--- config.mk ---
export PLATFORM = asap7
export DESIGN_NAME = uart_xmt_fifo
export DESIGN_NICKNAME = d
export VERILOG_FILES = /design/src/rtl/uart_xmt_fifo.sv
export SDC_FILE = /design/constraint.sdc
export NUM_CORES = 1
export LEC_CHECK = 0
export BUFFER_PORTS_ARGS = -buffer_cell BUFx2_ASAP7_75t_R
export CELL_PAD_IN_SITES_DETAIL_PLACEMENT = 0
export CELL_PAD_IN_SITES_GLOBAL_PLACEMENT = 1
export CORE_ASPECT_RATIO = 0.6
export CORE_UTILIZATION = 52
export CORNER = BC
export DETAILED_ROUTE_END_ITERATION = 10
export GPL_TIMING_DRIVEN = 0
export HOLD_SLACK_MARGIN = 3.0
export PLACE_DENSITY = 0.95
export SLEW_MARGIN = 20
export SYNTH_ARGS = -nofsm -noshare
export SYNTH_HDL_FRONTEND = slang
export SYNTH_SLANG_ARGS = --single-unit
--- constraint.sdc ---
# times in ps, capacitances in fF
create_clock -name i_clk -period 477 [get_ports i_clk]
set_input_delay 47.7 -clock i_clk [delete_from_list [all_inputs] [get_ports i_clk]]
set_output_delay 47.7 -clock i_clk [all_outputs]
set_load 3 [all_outputs]
--- src/rtl/uart_xmt_fifo.sv ---
// UART transmitter with an input word FIFO: queued words are sent back-to-back as
// start / data (LSB first) / optional parity / 1-2 stop frames.
module uart_xmt_fifo #(
  parameter int WORD_SIZE    = 8,
  parameter int CLKS_PER_BIT = 4,
  parameter int FIFO_DEPTH   = 4,
  parameter int CNT_W        = $clog2(FIFO_DEPTH + 1)
) (
  input  logic                 i_clk,
  input  logic                 i_reset,
  input  logic [WORD_SIZE-1:0] i_data_bus,
  input  logic                 i_load_xmt_data,
  input  logic                 i_enable,
  input  logic [1:0]           i_parity_mode,
  input  logic                 i_two_stop,
  output logic                 o_serial_out,
  output logic                 o_busy,
  output logic                 o_done,
  output logic                 o_fifo_full,
  output logic                 o_fifo_empty,
  output logic [CNT_W-1:0]     o_fifo_count,
  output logic                 o_overflow
);

  localparam int PTR_W = $clog2(FIFO_DEPTH);
  localparam int CLK_W = $clog2(CLKS_PER_BIT);
  localparam int IDX_W = $clog2(WORD_SIZE);

  typedef enum logic [2:0] {IDLE, START, DATA, PARITY, STOP} state_t;

  state_t state, next_state;

  logic [WORD_SIZE-1:0] fifo_mem [FIFO_DEPTH];
  logic [PTR_W-1:0]     wr_ptr, rd_ptr;
  logic [CNT_W-1:0]     count;
  logic                 overflow_q;

  logic [WORD_SIZE-1:0] shift_reg;
  logic [CLK_W-1:0]     clk_cnt;
  logic [IDX_W-1:0]     bit_idx;
  logic                 par_bit, par_en_q, two_stop_q, done_q;

  logic fifo_full, fifo_empty, bit_tick, last_data, last_stop, frame_end, pop, push_ok;

  assign fifo_full  = (count == CNT_W'(FIFO_DEPTH));
  assign fifo_empty = (count == '0);
  assign bit_tick   = (clk_cnt == CLK_W'(CLKS_PER_BIT - 1));
  assign last_data  = (bit_idx == IDX_W'(WORD_SIZE - 1));
  assign last_stop  = (bit_idx == (two_stop_q ? IDX_W'(1) : '0));
  assign frame_end  = (state == STOP) && bit_tick && last_stop;

  // A pop happens from IDLE or on the final stop edge, which gives gap-free chaining.
  assign pop     = !fifo_empty && i_enable && ((state == IDLE) || frame_end);
  assign push_ok = i_load_xmt_data && (!fifo_full || pop);

  always_ff @(posedge i_clk) begin
    if (push_ok) fifo_mem[wr_ptr] <= i_data_bus;
  end

  always_ff @(posedge i_clk) begin
    if (i_reset) begin
      wr_ptr     <= '0;
      rd_ptr     <= '0;
      count      <= '0;
      overflow_q <= 1'b0;
    end else begin
      if (push_ok) wr_ptr <= wr_ptr + PTR_W'(1);
      if (pop)     rd_ptr <= rd_ptr + PTR_W'(1);
      case ({push_ok, pop})
        2'b10:   count <= count + CNT_W'(1);
        2'b01:   count <= count - CNT_W'(1);
        default: count <= count;
      endcase
      if (i_load_xmt_data && !push_ok) overflow_q <= 1'b1;
    end
  end

  always_ff @(posedge i_clk) begin
    if (i_reset) state <= IDLE;
    else         state <= next_state;
  end

  always_comb begin
    next_state = state;
    case (state)
      IDLE:    if (pop) next_state = START;
      START:   if (bit_tick) next_state = DATA;
      DATA:    if (bit_tick && last_data) next_state = par_en_q ? PARITY : STOP;
      PARITY:  if (bit_tick) next_state = STOP;
      STOP:    if (frame_end) next_state = pop ? START : IDLE;
      default: next_state = IDLE;
    endcase
  end

  // Frame configuration and parity are captured at pop time so mid-frame input changes are ignored.
  always_ff @(posedge i_clk) begin
    if (i_reset) begin
      shift_reg  <= '0;
      clk_cnt    <= '0;
      bit_idx    <= '0;
      par_bit    <= 1'b0;
      par_en_q   <= 1'b0;
      two_stop_q <= 1'b0;
      done_q     <= 1'b0;
    end else begin
      done_q <= frame_end;
      if (pop) begin
        shift_reg  <= fifo_mem[rd_ptr];
        par_bit    <= (^fifo_mem[rd_ptr]) ^ (i_parity_mode == 2'b10);
        par_en_q   <= (i_parity_mode == 2'b01) || (i_parity_mode == 2'b10);
        two_stop_q <= i_two_stop;
        clk_cnt    <= '0;
        bit_idx    <= '0;
      end else if (state != IDLE) begin
        if (bit_tick) begin
          clk_cnt <= '0;
          case (state)
            DATA: begin
              shift_reg <= shift_reg >> 1;
              bit_idx   <= last_data ? '0 : bit_idx + IDX_W'(1);
            end
            STOP:    bit_idx <= last_stop ? '0 : bit_idx + IDX_W'(1);
            default: bit_idx <= bit_idx;
          endcase
        end else begin
          clk_cnt <= clk_cnt + CLK_W'(1);
        end
      end
    end
  end

  always_comb begin
    o_serial_out = 1'b1;
    case (state)
      START:   o_serial_out = 1'b0;
      DATA:    o_serial_out = shift_reg[0];
      PARITY:  o_serial_out = par_bit;
      default: o_serial_out = 1'b1;
    endcase
  end

  assign o_busy       = (state != IDLE);
  assign o_done       = done_q;
  assign o_fifo_full  = fifo_full;
  assign o_fifo_empty = fifo_empty;
  assign o_fifo_count = count;
  assign o_overflow   = overflow_q;

endmodule

[Word level (Yosys, flattened, before mapping)]
Memory sizes are Yosys's and may differ from the RTL's. A register that Yosys moved wholly into a read port is not among the register bits.
Index checks and enable logic that the tools add are counted.
Storage, ports and cells
  latch bits: 0
  ROM bits: 0
  bits in writable memories: 32
  output and inout port bits: 9
  memories: 1
  input port bits: 15
  register bits after elaboration: 28
  logic and storage cells: 86
Cells by class
  div/mod/pow operators: 0
  reductions and logical operators: 26
  $add $sub $neg: 6
  shift-type cells: 0
  multipliers: 0
  bitwise logic cells: 1
  mux-type cells: 23
  eq/ne operators: 17
  magnitude comparators: 0
Memories
  fifo_mem: words 4, width 8, read ports 1, clocked after Yosys merged registers in 1, write ports 1, line 33  | logic [WORD_SIZE-1:0] fifo_mem [FIFO_DEPTH];
Operator list (count)
  8-bit 2-to-1 mux: 4
  3-bit 2-to-1 mux: 8
  3-bit one-hot mux with 5 select lines: 1
  3-bit one-hot mux with 2 select lines: 2
  2-bit inequality test, second input constant: 5
  2-bit nonzero test: 5
  3-bit == test, second input constant: 3
  8-bit XOR reduction: 1
  1-bit logical AND: 7
  2-bit by 1-bit adder with 2-bit output, second input constant: 3
  3-bit by 1-bit adder with 3-bit output, second input constant: 2
  2-bit == test, second input constant: 3
  3-bit by 2-bit == test with 1-bit output, second input constant: 2
  3-bit logical NOT: 2
  2-bit 2-to-1 mux: 3
  3-bit AND reduction: 2
  5-bit AND reduction: 1
  2-bit by 1-bit == test with 1-bit output, second input constant: 2
  1-bit 2-to-1 mux: 4
  3-bit by 1-bit == test with 1-bit output: 1
  3-bit by 1-bit == test with 1-bit output, second input constant: 1
  1-bit logical NOT: 3
  1-bit logical OR: 3
  1-bit one-hot mux with 3 select lines: 1
  other kinds (4): 4

[Logic depth before layout (Yosys ltp)]
Gate-level depths: netlist of run 1.
  depth in word-level cells: 9
  depth in mapped cells: 10
  gate-level depth less buffers: 7

[Worst setup path after synthesis of run 1]
OpenSTA, ideal clock, no wires.
  path type: register to register
  from: register bit_idx[0]
  to: memory fifo_mem[3][6]
  stages on the path, launching flop included: 10
  clock period less this slack: 241.9 ps
  library setup time: 15.0 ps
  arrival: 226.9 ps
  setup slack: 235.1 ps
  buffers on the path: 2
  data required time: 462.0 ps
  cell sequence: DFFHQNx1 -> XNOR2x1 -> AND5x2 -> OA21x2 -> OAI21x1 -> OR3x1 -> BUFx3 -> BUFx4f -> NAND2x1 -> OA21x2
Between the ends
  word-level cells in the longest chain between the ends: 8
RTL lines
  from (decl): line 40  | logic [IDX_W-1:0] bit_idx;
  from (signal assigned): line 120  | bit_idx <= last_data ? '0 : bit_idx + IDX_W'(1);
  from (signal assigned): line 122  | STOP: bit_idx <= last_stop ? '0 : bit_idx + IDX_W'(1);
  from (signal assigned): line 123  | default: bit_idx <= bit_idx;
  3-bit by 1-bit == test with 1-bit output: line 49  | assign last_stop = (bit_idx == (two_stop_q ? IDX_W'(1) : '0));
  1-bit logical AND: line 50  | assign frame_end = (state == STOP) && bit_tick && last_stop;
  1-bit logical OR: line 53  | assign pop = !fifo_empty && i_enable && ((state == IDLE) || frame_end);
  1-bit logical AND: line 53
  1-bit logical OR: line 54  | assign push_ok = i_load_xmt_data && (!fifo_full || pop);
  1-bit logical AND: line 54
  1-bit 2-to-1 mux: line 57  | if (push_ok) fifo_mem[wr_ptr] <= i_data_bus;
  1-bit 2-to-1 mux (not written as such): line 57
  to (decl): line 33
No other way between the ends.

[Worst setup path in the final report of run 1]
  from: register bit_idx[0]
  to: memory fifo_mem[2][6]
Same word-level chain as after synthesis.

==> summary.txt, run 1 <==
Power
  – Total power: 0.988 mW
  – Peak supply drop: 3.76 mV
  – Clock power frac: 0.160
  – Internal cell power: 0.647 mW
  – Psw: 0.341 mW
  – Comb pwr share: 0.459
  – Sequential Power Share: 0.381
  – Power Dens Cells: 19000 nW/um^2
  – Static Leak: 33.8 nW
  – Switching share of total power: 0.345

Clocking
  – CTS tree: done
  – Worst-Skew Late Latency: 46 ps
  – Hold-fix buffers, CTS: 0
  – CTS clk-pin slew, worst paths: 17 ps
  – Sink Count: 62
  – Number of gates resized after cts: 0
  – Clock buffer depth: 2
  – Root Buffer: BUFx4
  – CTS buffer count: 9
  – H-tree levels: 3
  – Post-CTS Setup Bufs: 0

Synth
  – Syn_area_per_cell: 0.132 um^2
  – Cell count after synthesis: 356
  – Sequential-to-total area share from yosys stat: 0.384
  – Primary FF master, synth: DFFHQNx1
  – Yosys warnings: 1
  – Post-Syn Area: 47.1 um^2
  – Netlist cell types: 35
  – Syn_nets: 371
  – Synth Register Bits: 62
  – Async SR Flop Fraction: 0

Routing
  – Routed WL: 831 um
  – Post-route DRC: 0
  – Number of DRC markers in iteration 0: 62
  – Vias/cell: 7.14
  – ANT nets after route: 0
  – DR WL/cell: 1.85 um
  – Vias: 3198
  – DR pass1 iterations: 4

Timing
  – Final hold violations: 0
  – Clock Skews: 3.02 ps
  – Worst-Margin Slew: 48.1 ps
  – Unrepaired setup endpoints after global routing: false
  – Setup TNS Final: 0 ps
  – Period utilization: 0.545
  – Setup violators final: 0
  – Post-layout min period: 260 ps
  – F_max: 3850 MHz
  – Final slew viol count: 0
  – Relative slew slack: 0.850

Worst hold path
  – Hold path start: i_data_bus[3]
  – Hold Path Class: in -> reg

Place
  – DP Wirelength: 626 um
  – Final Wtd Congestion: 0.570
  – I/O Buffers: 22
  – Placed Cells: 432

Worst setup path
  – Element type at the critical path end: register
  – CP Max Fanout: 10
  – Critical path class: reg -> reg
  – Crit-path cells: XNOR2x1 -> AND5x2 -> OA21x2 -> OAI21x1 -> OR3x1 -> BUFx3 -> BUFx4f -> NAND2x1 -> OA21x2
  – Most used cell, CP: OA21x2
  – Reg-to-Reg Start: bit_idx[0]
  – Delay-heaviest family, CP: simple AND/OR/NAND/NOR gates
  – Critical path required time: 516 ps
  – CP arrival: 299 ps
  – Worst setup SP type: register
  – Setup crit end: fifo_mem[2][6]
  – R2R Path End: fifo_mem[2][6]
  – Worst R2R Path Depth: 9
  – CP Depth: 9
  – Buf+Inv Stages, Crit Path: 2
  – Reg-to-reg slack, setup: 217 ps
  – Worst setup path startpoint: bit_idx[0]
  – Delay of the slowest critical-path stage: 51 ps
  – Critical-path top delay cell: DFFHQNx1

Cells and area
  – Layout area overhead: 10.6%
  – Final core occ: 0.585
  – Post-Layout Cell Count: 448
  – Layout net count: 404
  – Share of cells above drive strength 1: 0.411
  – ANT cells: 0
  – Largest register FFs: 32

Global routing
  – Largest net degree at the start of global routing: 11
  – Grt ovf: 0
  – First-pass GRT wire length: 1370 um
  – GRT Total Usage: 0.0801
  – Number of global-route vias before repair: 2958

Floorplan
  – Starting Density: 0.529
  – Core Box Area: 89.0 um^2
  – Die X: 14.3 um
  – Die height: 9.37 um
  – I/O Pins: 24
  – Row cnt: 27
  – Die area: 134 um^2

Flow run
  – Max_cap viols: 0

Status
  – Outcome: finished clean
cells in the final DEF (no fill, tap or decap):
cell type	count
DFFHQNx1	62
NAND2x1	44
OA21x2	35
BUFx2	32
INVx1	30
NOR2x1	23
AND2x2	19
OA211x2	19
AND3x1	18
AO21x1	18
OR3x1	13
BUFx4	9
OAI21x1	7
OR2x2	6
XNOR2x2	6
AO211x2	6
BUFx3	5
AOI21x1	5
BUFx6f	4
BUFx4f	4
AOI211x1	4
XOR2x2	3
OA22x2	3
AO21x2	2
AO221x1	2
BUFx12	2
INVx3	2
AND2x4	1
XNOR2x1	1
AND5x2	1
BUFx12f	1
AND4x1	1
OR3x4	1
OR4x1	1
INVx2	1
AOI221x1	1
AND5x1	1
OAI22x1	1
logic make-up (layout without fill, tap and decap cells):
logic type / Yosys count / count (layout) / synth area share
xor gates and xnor gates: 10 / 10 / 0.0344
DFF: 62 / 62 / 0.384
buffers and inverters: 52 / 90 / 0.0762
AOI/OAI and AO/OA: 103 / 103 / 0.258
and+or+nand+nor: 129 / 129 / 0.247
routing by layer:
metal	global-route usage	vias up	share of wire	wire, um
M2	0.202	1726	0.44	365
M6	0	0	0	0
M7	0	-	0	0
M1	-	1268	-	-
M3	0.140	179	0.43	360
M5	0.0166	0	0.017	14
M4	0.0322	25	0.11	91
cells in the mapped netlist, types with 2 or more instances:
| master | instances | share of area |
|---|---|---|
| AND2x2 | 19 | 0.035 |
| AND3x1 | 18 | 0.033 |
| AO211x2 | 6 | 0.030 |
| AO21x1 | 18 | 0.033 |
| AO21x2 | 2 | 0.0043 |
| AO221x1 | 2 | 0.0062 |
| AOI211x1 | 4 | 0.015 |
| AOI21x1 | 5 | 0.012 |
| BUFx2 | 8 | 0.012 |
| BUFx3 | 5 | 0.0093 |
| BUFx4f | 3 | 0.0074 |
| BUFx6f | 4 | 0.012 |
| DFFHQNx1 | 62 | 0.38 |
| INVx1 | 30 | 0.028 |
| NAND2x1 | 44 | 0.082 |
| NOR2x1 | 23 | 0.043 |
| OA211x2 | 19 | 0.047 |
| OA21x2 | 35 | 0.076 |
| OA22x2 | 3 | 0.0093 |
| OAI21x1 | 7 | 0.017 |
| OR2x2 | 6 | 0.011 |
| OR3x1 | 13 | 0.024 |
| XNOR2x2 | 6 | 0.020 |
| XOR2x2 | 3 | 0.010 |
through the flow:
step,worst slack [ps],hold WS [ps],area (um^2)
2_1_floorplan,235,43.6,47.1
3_3_place_gp,216,45.0,50.3
3_5_place_dp,216,44.8,50.3
4_1_cts,219,17.7,52.1
5_1_grt,211,16.9,52.1
6_report,217,17.8,52.1
worst min-delay path by stage:
stage	to	slack, ps	depth (start not counted)
2_1_floorplan	fifo_mem[1][5]	44	2
3_3_place_gp	fifo_mem[2][2]	45	2
3_5_place_dp	fifo_mem[3][0]	45	2
4_1_cts	fifo_mem[0][3]	18	2
5_1_grt	fifo_mem[0][6]	17	2
6_report	fifo_mem[0][3]	18	2
worst reg2reg max path, stage delays in order (launching register included):
cell,delay [ps]
DFFHQNx1,51
XNOR2x1,25
AND5x2,39
OA21x2,30
OAI21x1,14
OR3x1,22
BUFx3,20
BUFx4f,24
NAND2x1,11
OA21x2,17
final cells by class:
cell class / count / area (um^2)
Clock buffer: 14 / 1.65
Timing Repair Buffer: 22 / 1.60
Fill cell: 461 / 36.9
Clock inverter: 2 / 0.146
Tap cell: 54 / 1.57
Sequential cell: 62 / 18.1
Buffer: 21 / 2.22
Multi-Input combinational cell: 242 / 25.4
Inverter: 31 / 1.37
power by group through the flow:
stage               combinational, mW  sequential [mW]  clock, mW
detailed placement              0.452            0.383          0
finish                          0.454            0.376      0.158
global route                    0.475            0.380      0.164
floorplan                       0.404            0.376          0
global placement                0.446            0.382          0
CTS                             0.454            0.376      0.158
Power figures use the tool's default switching activity.
==> run 2, diff against run 1 <==
--- a/config.mk
+++ b/config.mk
@@ -9,12 +9,12 @@
 export CELL_PAD_IN_SITES_DETAIL_PLACEMENT = 0
 export CELL_PAD_IN_SITES_GLOBAL_PLACEMENT = 1
 export CORE_ASPECT_RATIO = 0.6
-export CORE_UTILIZATION = 52
+export CORE_UTILIZATION = 49
 export CORNER = BC
 export DETAILED_ROUTE_END_ITERATION = 10
 export GPL_TIMING_DRIVEN = 0
 export HOLD_SLACK_MARGIN = 3.0
-export PLACE_DENSITY = 0.95
+export PLACE_DENSITY = 0.93
 export SLEW_MARGIN = 20
 export SYNTH_ARGS = -nofsm -noshare
 export SYNTH_HDL_FRONTEND = slang
==> constraint.sdc (replaced) <==
# times in ps, capacitances in fF
create_clock -name i_clk -period 240 [get_ports i_clk]
set_input_delay 24 -clock i_clk [delete_from_list [all_inputs] [get_ports i_clk]]
set_output_delay 24 -clock i_clk [all_outputs]
set_load 3 [all_outputs]
==> run 2 against run 1 <==
  * Fmax increased by 10%
  * Combinational power grew 110%
  * Total power increased by 110%
  * Routed wire length decreased by 0.60%
  * Via count grew 1.8%
  * Register-to-register slack lost 210 ps
  * Non-clock buffer count is 21 higher
  * Design area increased by 4.1%
  * Worst setup slack got worse by 210 ps
  * Cell count grew 4.7%
  * Die area up 5.0%
  * Clock power up 140%
  * Critical path type unchanged
  * Critical endpoint is now fifo_mem[0][0]
==> summary.txt, run 2 (synthesis results as in run 1) <==
Cells and area
  – Largest register FFs: 32 (unchanged)
  – Most frequent cells in the layout: DFFHQNx1 (61), NAND2x1 (44), BUFx2 (40), OA21x2 (35), INVx1 (30) (was DFFHQNx1 (62), NAND2x1 (44), OA21x2 (35), BUFx2 (32), INVx1 (30))
  – Most common cell after layout, fill and taps aside: DFFHQNx1 (unchanged)
  – Layout net count: 425 (was 404)
  – Share of cells above drive strength 1: 0.443 (was 0.411)
  – Fill count: 462 (was 461)
  – Non-Filler Cell Area, Final: 54.2 um^2 (was 52.1 um^2)
  – ANT cells: 0 (unchanged)
  – Post-Layout Cell Count: 469 (was 448)
  – Layout area overhead: 15.1% (was 10.6%)

Global routing
  – Number of global-route vias before repair: 2981 (was 2958)
  – First-pass GRT wire length: 1340 um (was 1370 um)
  – Grt ovf: 0 (unchanged)
  – Largest net degree at the start of global routing: 18 (was 11)
  – GRT Total Usage: 0.0758 (was 0.0801)

Worst setup path
  – CP Max Fanout: 10 (unchanged)
  – Delay of the slowest critical-path stage: 40 ps (was 51 ps)
  – Delay-heaviest family, CP: simple AND/OR/NAND/NOR gates (unchanged)
  – Critical path class: reg -> reg (unchanged)
  – Buf+Inv Stages, Crit Path: 3 (was 2)
  – Critical-path top delay cell: DFFHQNx1 (unchanged)
  – CP arrival: 280 ps (was 299 ps)
  – Crit-path cells: BUFx6f -> AND2x4 -> AND5x2 -> OA21x2 -> OA21x2 -> AND3x1 -> BUFx6f -> BUFx12f -> NOR2x1 -> AO21x2 (was XNOR2x1 -> AND5x2 -> OA21x2 -> OAI21x1 -> OR3x1 -> BUFx3 -> BUFx4f -> NAND2x1 -> OA21x2)
  – Worst setup SP type: register (unchanged)
  – Critical path required time: 284 ps (was 516 ps)
  – Element type at the critical path end: register (unchanged)

Clocking
  – CTS tree: done (unchanged)
  – Sink Count: 62 (unchanged)
  – Worst-Skew Late Latency: 48 ps (was 46 ps)
  – Root Buffer: BUFx4 (unchanged)
  – CTS clk-pin slew, worst paths: 16 ps (was 17 ps)
  – CTS buffer count: 9 (unchanged)
  – H-tree levels: 3 (unchanged)
  – Clock buffer depth: 2 (unchanged)

Floorplan
  – I/O Pins: 24 (unchanged)
  – Row cnt: 27 (unchanged)
  – Die X: 14.7 um (was 14.3 um)
  – Die area: 141 um^2 (was 134 um^2)
  – Core Box Area: 91.7 um^2 (was 89.0 um^2)
  – Starting Density: 0.513 (was 0.529)
  – Die height: 9.59 um (was 9.37 um)

Power
  – Peak supply drop: 7.89 mV (was 3.76 mV)
  – Total power: 2.06 mW (was 0.988 mW)
  – Power Dens Cells: 38100 nW/um^2 (was 19000 nW/um^2)
  – Static Leak: 35.9 nW (was 33.8 nW)

Place
  – I/O Buffers: 22 (unchanged)
  – Total placed instance area: 50.3 um^2 (unchanged)
  – Placed Cells: 432 (unchanged)
  – Final Wtd Congestion: 0.562 (was 0.570)
  – DP Wirelength: 621 um (was 626 um)

Timing
  – Final slew viol count: 0 (unchanged)
  – Post-layout min period: 236 ps (was 260 ps)
  – Final hold violations: 0 (unchanged)
  – F_max: 4240 MHz (was 3850 MHz)
  – Relative slew slack: 0.852 (was 0.850)
  – Period utilization: 0.983 (was 0.545)
  – Unrepaired setup endpoints after global routing: true (was false)
  – Clock Skews: 3.65 ps (was 3.02 ps)
  – Setup violators final: 0 (unchanged)
  – Worst-Margin Slew: 47.5 ps (was 48.1 ps)

Routing
  – M3 WL: 360 um (unchanged)
  – Routed WL: 826 um (was 831 um)
  – DR WL/cell: 1.76 um (was 1.85 um)
  – Vias: 3254 (was 3198)
  – ANT nets after route: 0 (unchanged)
  – Number of DRC markers in iteration 0: 80 (was 62)
  – M2 Wirelength: 376 um (was 365 um)
  – WL M4: 74 um (was 91 um)
  – DR pass1 iterations: 3 (was 4)
  – Vias/cell: 6.94 (was 7.14)
  – Post-route DRC: 0 (unchanged)

Worst hold path
  – Hold Path Class: in -> reg (unchanged)

Flow run
  – Max_cap viols: 0 (unchanged)

Status
  – Outcome: finished clean (unchanged)
-- run 2: worst paths after layout --
| kind | startpoint | endpoint | slack, ps | cells past startpoint |
|---|---|---|---|---|
| setup / recovery | state[0] | fifo_mem[0][0] | 4 | 10 |
| hold / removal | i_data_bus[4] | fifo_mem[0][4] | 5 | 3 |
| setup reg to reg | state[0] | fifo_mem[0][0] | 4 | 10 |
| hold reg to reg | fifo_mem[2][2] | fifo_mem[2][2] | 46 | 2 |
-- run 2: power by group --
| group | internal, mW | total (mW) | switching [mW] |
|---|---|---|---|
| registers | 0.634 | 0.744 | 0.110 |
| clock network | 0.235 | 0.382 | 0.147 |
| logic | 0.507 | 0.937 | 0.430 |
| total | 1.38 | 2.06 | 0.687 |
-- run 2: worst min-delay path: stages --
cell and delay, ps:
BUFx2 10, BUFx2 15, AO21x1 15
-- run 2: cell type report --
| type | count | area [um^2] | share of cell area |
|---|---|---|---|
| tap | 54 | 1.57 | 0.0291 |
| buffer | 18 | 1.91 | 0.0353 |
| timing repair buffer | 46 | 3.56 | 0.0657 |
| clock buffer | 16 | 2.25 | 0.0415 |
| multi-input combinational | 242 | 25.4 | 0.469 |
| sequential | 62 | 18.1 | 0.334 |
| inverter | 31 | 1.37 | 0.0253 |
-- run 2: what timing repair did --
| item | 4_1_cts | 5_1_grt |
|---|---|---|
| gates resized for setup | 1 | 2 |
| hold endpoints to repair | 40 | 0 |
| endpoints found under the setup margin | 34 | 3 |
| pin swaps | 0 | 1 |
| setup buffers | 6 | 8 |
| hold buffers | 10 | 0 |
| cloned | 0 | 0 |
-- run 2: metrics by stage --
stage	hold slack (ps)	TNS [ps]	setup slack, ps	util
2_1_floorplan	27.6	0	0.0129	-
3_3_place_gp	43.5	-166	-17.6	0.548
3_5_place_dp	43.6	-257	-19.3	0.548
4_1_cts	5.08	0	3.43	0.582
5_1_grt	2.97	-3.50	-0.917	0.591
6_report	4.65	0	4.00	0.591
-- run 2: routing by layer --
| metal | global-route usage | share of wire |
|---|---|---|
| M6 | 0 | 0 |
| M5 | 0.0229 | 0.018 |
| M7 | 0 | 0 |
| M2 | 0.184 | 0.46 |
| M4 | 0.0307 | 0.090 |
| M3 | 0.134 | 0.44 |
==> run 3, diff against run 2 <==
--- a/config.mk
+++ b/config.mk
@@ -15,6 +15,7 @@
 export GPL_TIMING_DRIVEN = 0
 export HOLD_SLACK_MARGIN = 3.0
 export PLACE_DENSITY = 0.93
+export SKIP_CTS_REPAIR_TIMING = 1
 export SLEW_MARGIN = 20
 export SYNTH_ARGS = -nofsm -noshare
 export SYNTH_HDL_FRONTEND = slang
==> constraint.sdc (replaced) <==
# times in ps, capacitances in fF
create_clock -name i_clk -period 240 [get_ports i_clk]
set_input_delay 24 -clock i_clk [delete_from_list [all_inputs] [get_ports i_clk]]
set_output_delay 24 -clock i_clk [all_outputs]
set_load 0.5 [all_outputs]
==> run 3 against run 2 <==
  * Fmax rose by 1.6%
  * Sequential share of layout area rose by 0.072 points
  * Via count is 0.49% lower
==> summary.txt, run 3 (synthesis results as in run 1) <==
Worst setup path
  – Element type at the critical path end: register (unchanged)
  – CP arrival: 277 ps (was 280 ps)
  – CP Max Fanout: 8 (was 10)
  – Setup crit end: fifo_mem[0][2] (was fifo_mem[0][0])
  – R2R Path End: fifo_mem[0][2] (was fifo_mem[0][0])
  – Worst setup SP type: register (unchanged)
  – Reg-to-Reg Start: state[1] (was state[0])
  – Critical path class: reg -> reg (unchanged)
  – Worst R2R Path Depth: 10 (unchanged)
  – Critical path required time: 285 ps (was 284 ps)
  – Reg-to-reg slack, setup: 8 ps (was 4 ps)
  – Worst setup path startpoint: state[1] (was state[0])

Global routing
  – Largest net degree at the start of global routing: 11 (was 18)
  – First-pass GRT wire length: 1340 um (about the same)
  – Number of global-route vias before repair: 2933 (was 2981)
  – Grt ovf: 0 (unchanged)
  – GRT Total Usage: 0.0768 (was 0.0758)

Routing
  – Vias: 3238 (was 3254)
  – Routed WL: 815 um (was 826 um)
  – Number of DRC markers in iteration 0: 74 (was 80)
  – DR pass1 iterations: 4 (was 3)
  – ANT nets after route: 0 (unchanged)
  – Post-route DRC: 0 (unchanged)
  – DR WL/cell: 1.74 um (was 1.76 um)
  – Vias/cell: 6.92 (was 6.94)

Timing
  – Unrepaired setup endpoints after global routing: false (was true)
  – Relative slew slack: 0.852 (about the same)
  – Final slew viol count: 0 (unchanged)
  – Worst-Margin Slew: 47.3 ps (was 47.5 ps)
  – Post-layout min period: 232 ps (was 236 ps)
  – Clock Skews: 3.58 ps (was 3.65 ps)
  – Period utilization: 0.967 (was 0.983)
  – F_max: 4310 MHz (was 4240 MHz)
  – Final hold violations: 0 (unchanged)
  – Setup violators final: 0 (unchanged)

Worst hold path
  – Hold Path Class: in -> reg (unchanged)

Floorplan
  – Die height: 9.59 um (unchanged)
  – I/O Pins: 24 (unchanged)
  – Core Box Area: 91.7 um^2 (unchanged)
  – Starting Density: 0.513 (unchanged)
  – Die X: 14.7 um (unchanged)
  – Die area: 141 um^2 (unchanged)
  – Row cnt: 27 (unchanged)

Place
  – Total placed instance area: 50.3 um^2 (unchanged)
  – I/O Buffers: 22 (unchanged)
  – DP Wirelength: 621 um (unchanged)
  – Final Wtd Congestion: 0.562 (unchanged)

Cells and area
  – Layout area overhead: 14.9% (was 15.1%)
  – ANT cells: 0 (unchanged)
  – Fill count: 460 (was 462)
  – Layout net count: 424 (was 425)
  – Non-Filler Cell Area, Final: 54.1 um^2 (was 54.2 um^2)
  – Reg area: 18.1 um^2 (about the same)
  – Final core occ: 0.590 (was 0.591)
  – Share of cells above drive strength 1: 0.444 (was 0.443)
  – Largest register FFs: 32 (unchanged)
  – Multi-input gate area: 25.4 um^2 (unchanged)
  – Most common cell after layout, fill and taps aside: DFFHQNx1 (unchanged)
  – Most frequent cells in the layout: DFFHQNx1 (60), NAND2x1 (44), BUFx2 (40), OA21x2 (35), INVx1 (30) (was DFFHQNx1 (61), NAND2x1 (44), BUFx2 (40), OA21x2 (35), INVx1 (30))

Flow run
  – Max_cap viols: 0 (unchanged)

Power
  – Switching share of total power: 0.326 (was 0.333)
  – Peak supply drop: 7.93 mV (was 7.89 mV)
  – Static Leak: 35.8 nW (was 35.9 nW)
  – Clock power frac: 0.186 (was 0.185)
  – Sequential Power Share: 0.365 (was 0.361)
  – Power Dens Cells: 37800 nW/um^2 (was 38100 nW/um^2)
  – Internal cell power: 1.38 mW (about the same)
  – Psw: 0.666 mW (was 0.687 mW)
  – Comb pwr share: 0.448 (was 0.454)

Clocking
  – Root Buffer: BUFx4 (unchanged)
  – CTS clk-pin slew, worst paths: 16 ps (about the same)
  – CTS buffer count: 9 (unchanged)
  – CTS tree: done (unchanged)
  – H-tree levels: 3 (unchanged)
  – Clock buffer depth: 2 (unchanged)
  – Worst-Skew Late Latency: 48 ps (about the same)
  – Sink Count: 62 (unchanged)

Status
  – Outcome: finished clean (unchanged)
==> run 3: worst min path at each step <==
stage / start / end / slack (ps) / cells after the start
2_1_floorplan: i_data_bus[2] / fifo_mem[0][2] / 28 / 1
3_3_place_gp: i_data_bus[7] / fifo_mem[0][7] / 44 / 2
3_5_place_dp: i_data_bus[6] / fifo_mem[0][6] / 44 / 2
4_1_cts: i_data_bus[6] / fifo_mem[0][6] / -7 / 2
5_1_grt: i_data_bus[3] / fifo_mem[0][3] / 3 / 3
6_report: i_data_bus[3] / fifo_mem[0][3] / 5 / 3
==> run 3: critical path, stage by stage, from the launching register on <==
cell and delay, ps:
DFFHQNx1 40, BUFx6f 16, AND2x4 15, AND5x2 33, OA21x2 23, OA21x2 21, AND3x1 21, BUFx6f 15
BUFx3 17, NOR2x1 8, AO21x1 17
==> run 3: area by class of cell <==
class / count / area share
clock buffer: 16 / 0.0415
tap: 54 / 0.0291
multi-input combinational: 242 / 0.470
sequential: 62 / 0.335
inverter: 31 / 0.0253
timing repair buffer: 45 / 0.0642
buffer: 18 / 0.0353
==> run 3: through the flow <==
step	cells	hold WS, ps	total power [mW]	worst slack [ps]	setup TNS, ps
global route	468	2.93	2.11	1.35	0
finish	468	4.83	2.04	7.82	0
detailed placement	432	43.6	1.64	-19.3	-257
CTS	448	-6.84	2.01	-16.4	-205
global placement	432	43.5	1.63	-17.6	-166
floorplan	356	27.6	1.53	0.0129	0
==> run 3: power groups by stage <==
stage | Combinational, mW | Clock [mW] | Sequential, mW
global route | 0.954 | 0.396 | 0.755
detailed placement | 0.878 | 0 | 0.761
global placement | 0.867 | 0 | 0.760
floorplan | 0.783 | 0 | 0.748
CTS | 0.881 | 0.383 | 0.746
finish | 0.916 | 0.381 | 0.746
==> run 3: metal layers <==
metal	global-route usage	vias up	wire length, um
M4	0.0307	21	84
M6	0	0	0
M2	0.190	1728	364
M5	0.0226	0	13
M1	-	1307	-
M7	0	-	0
M3	0.133	182	353
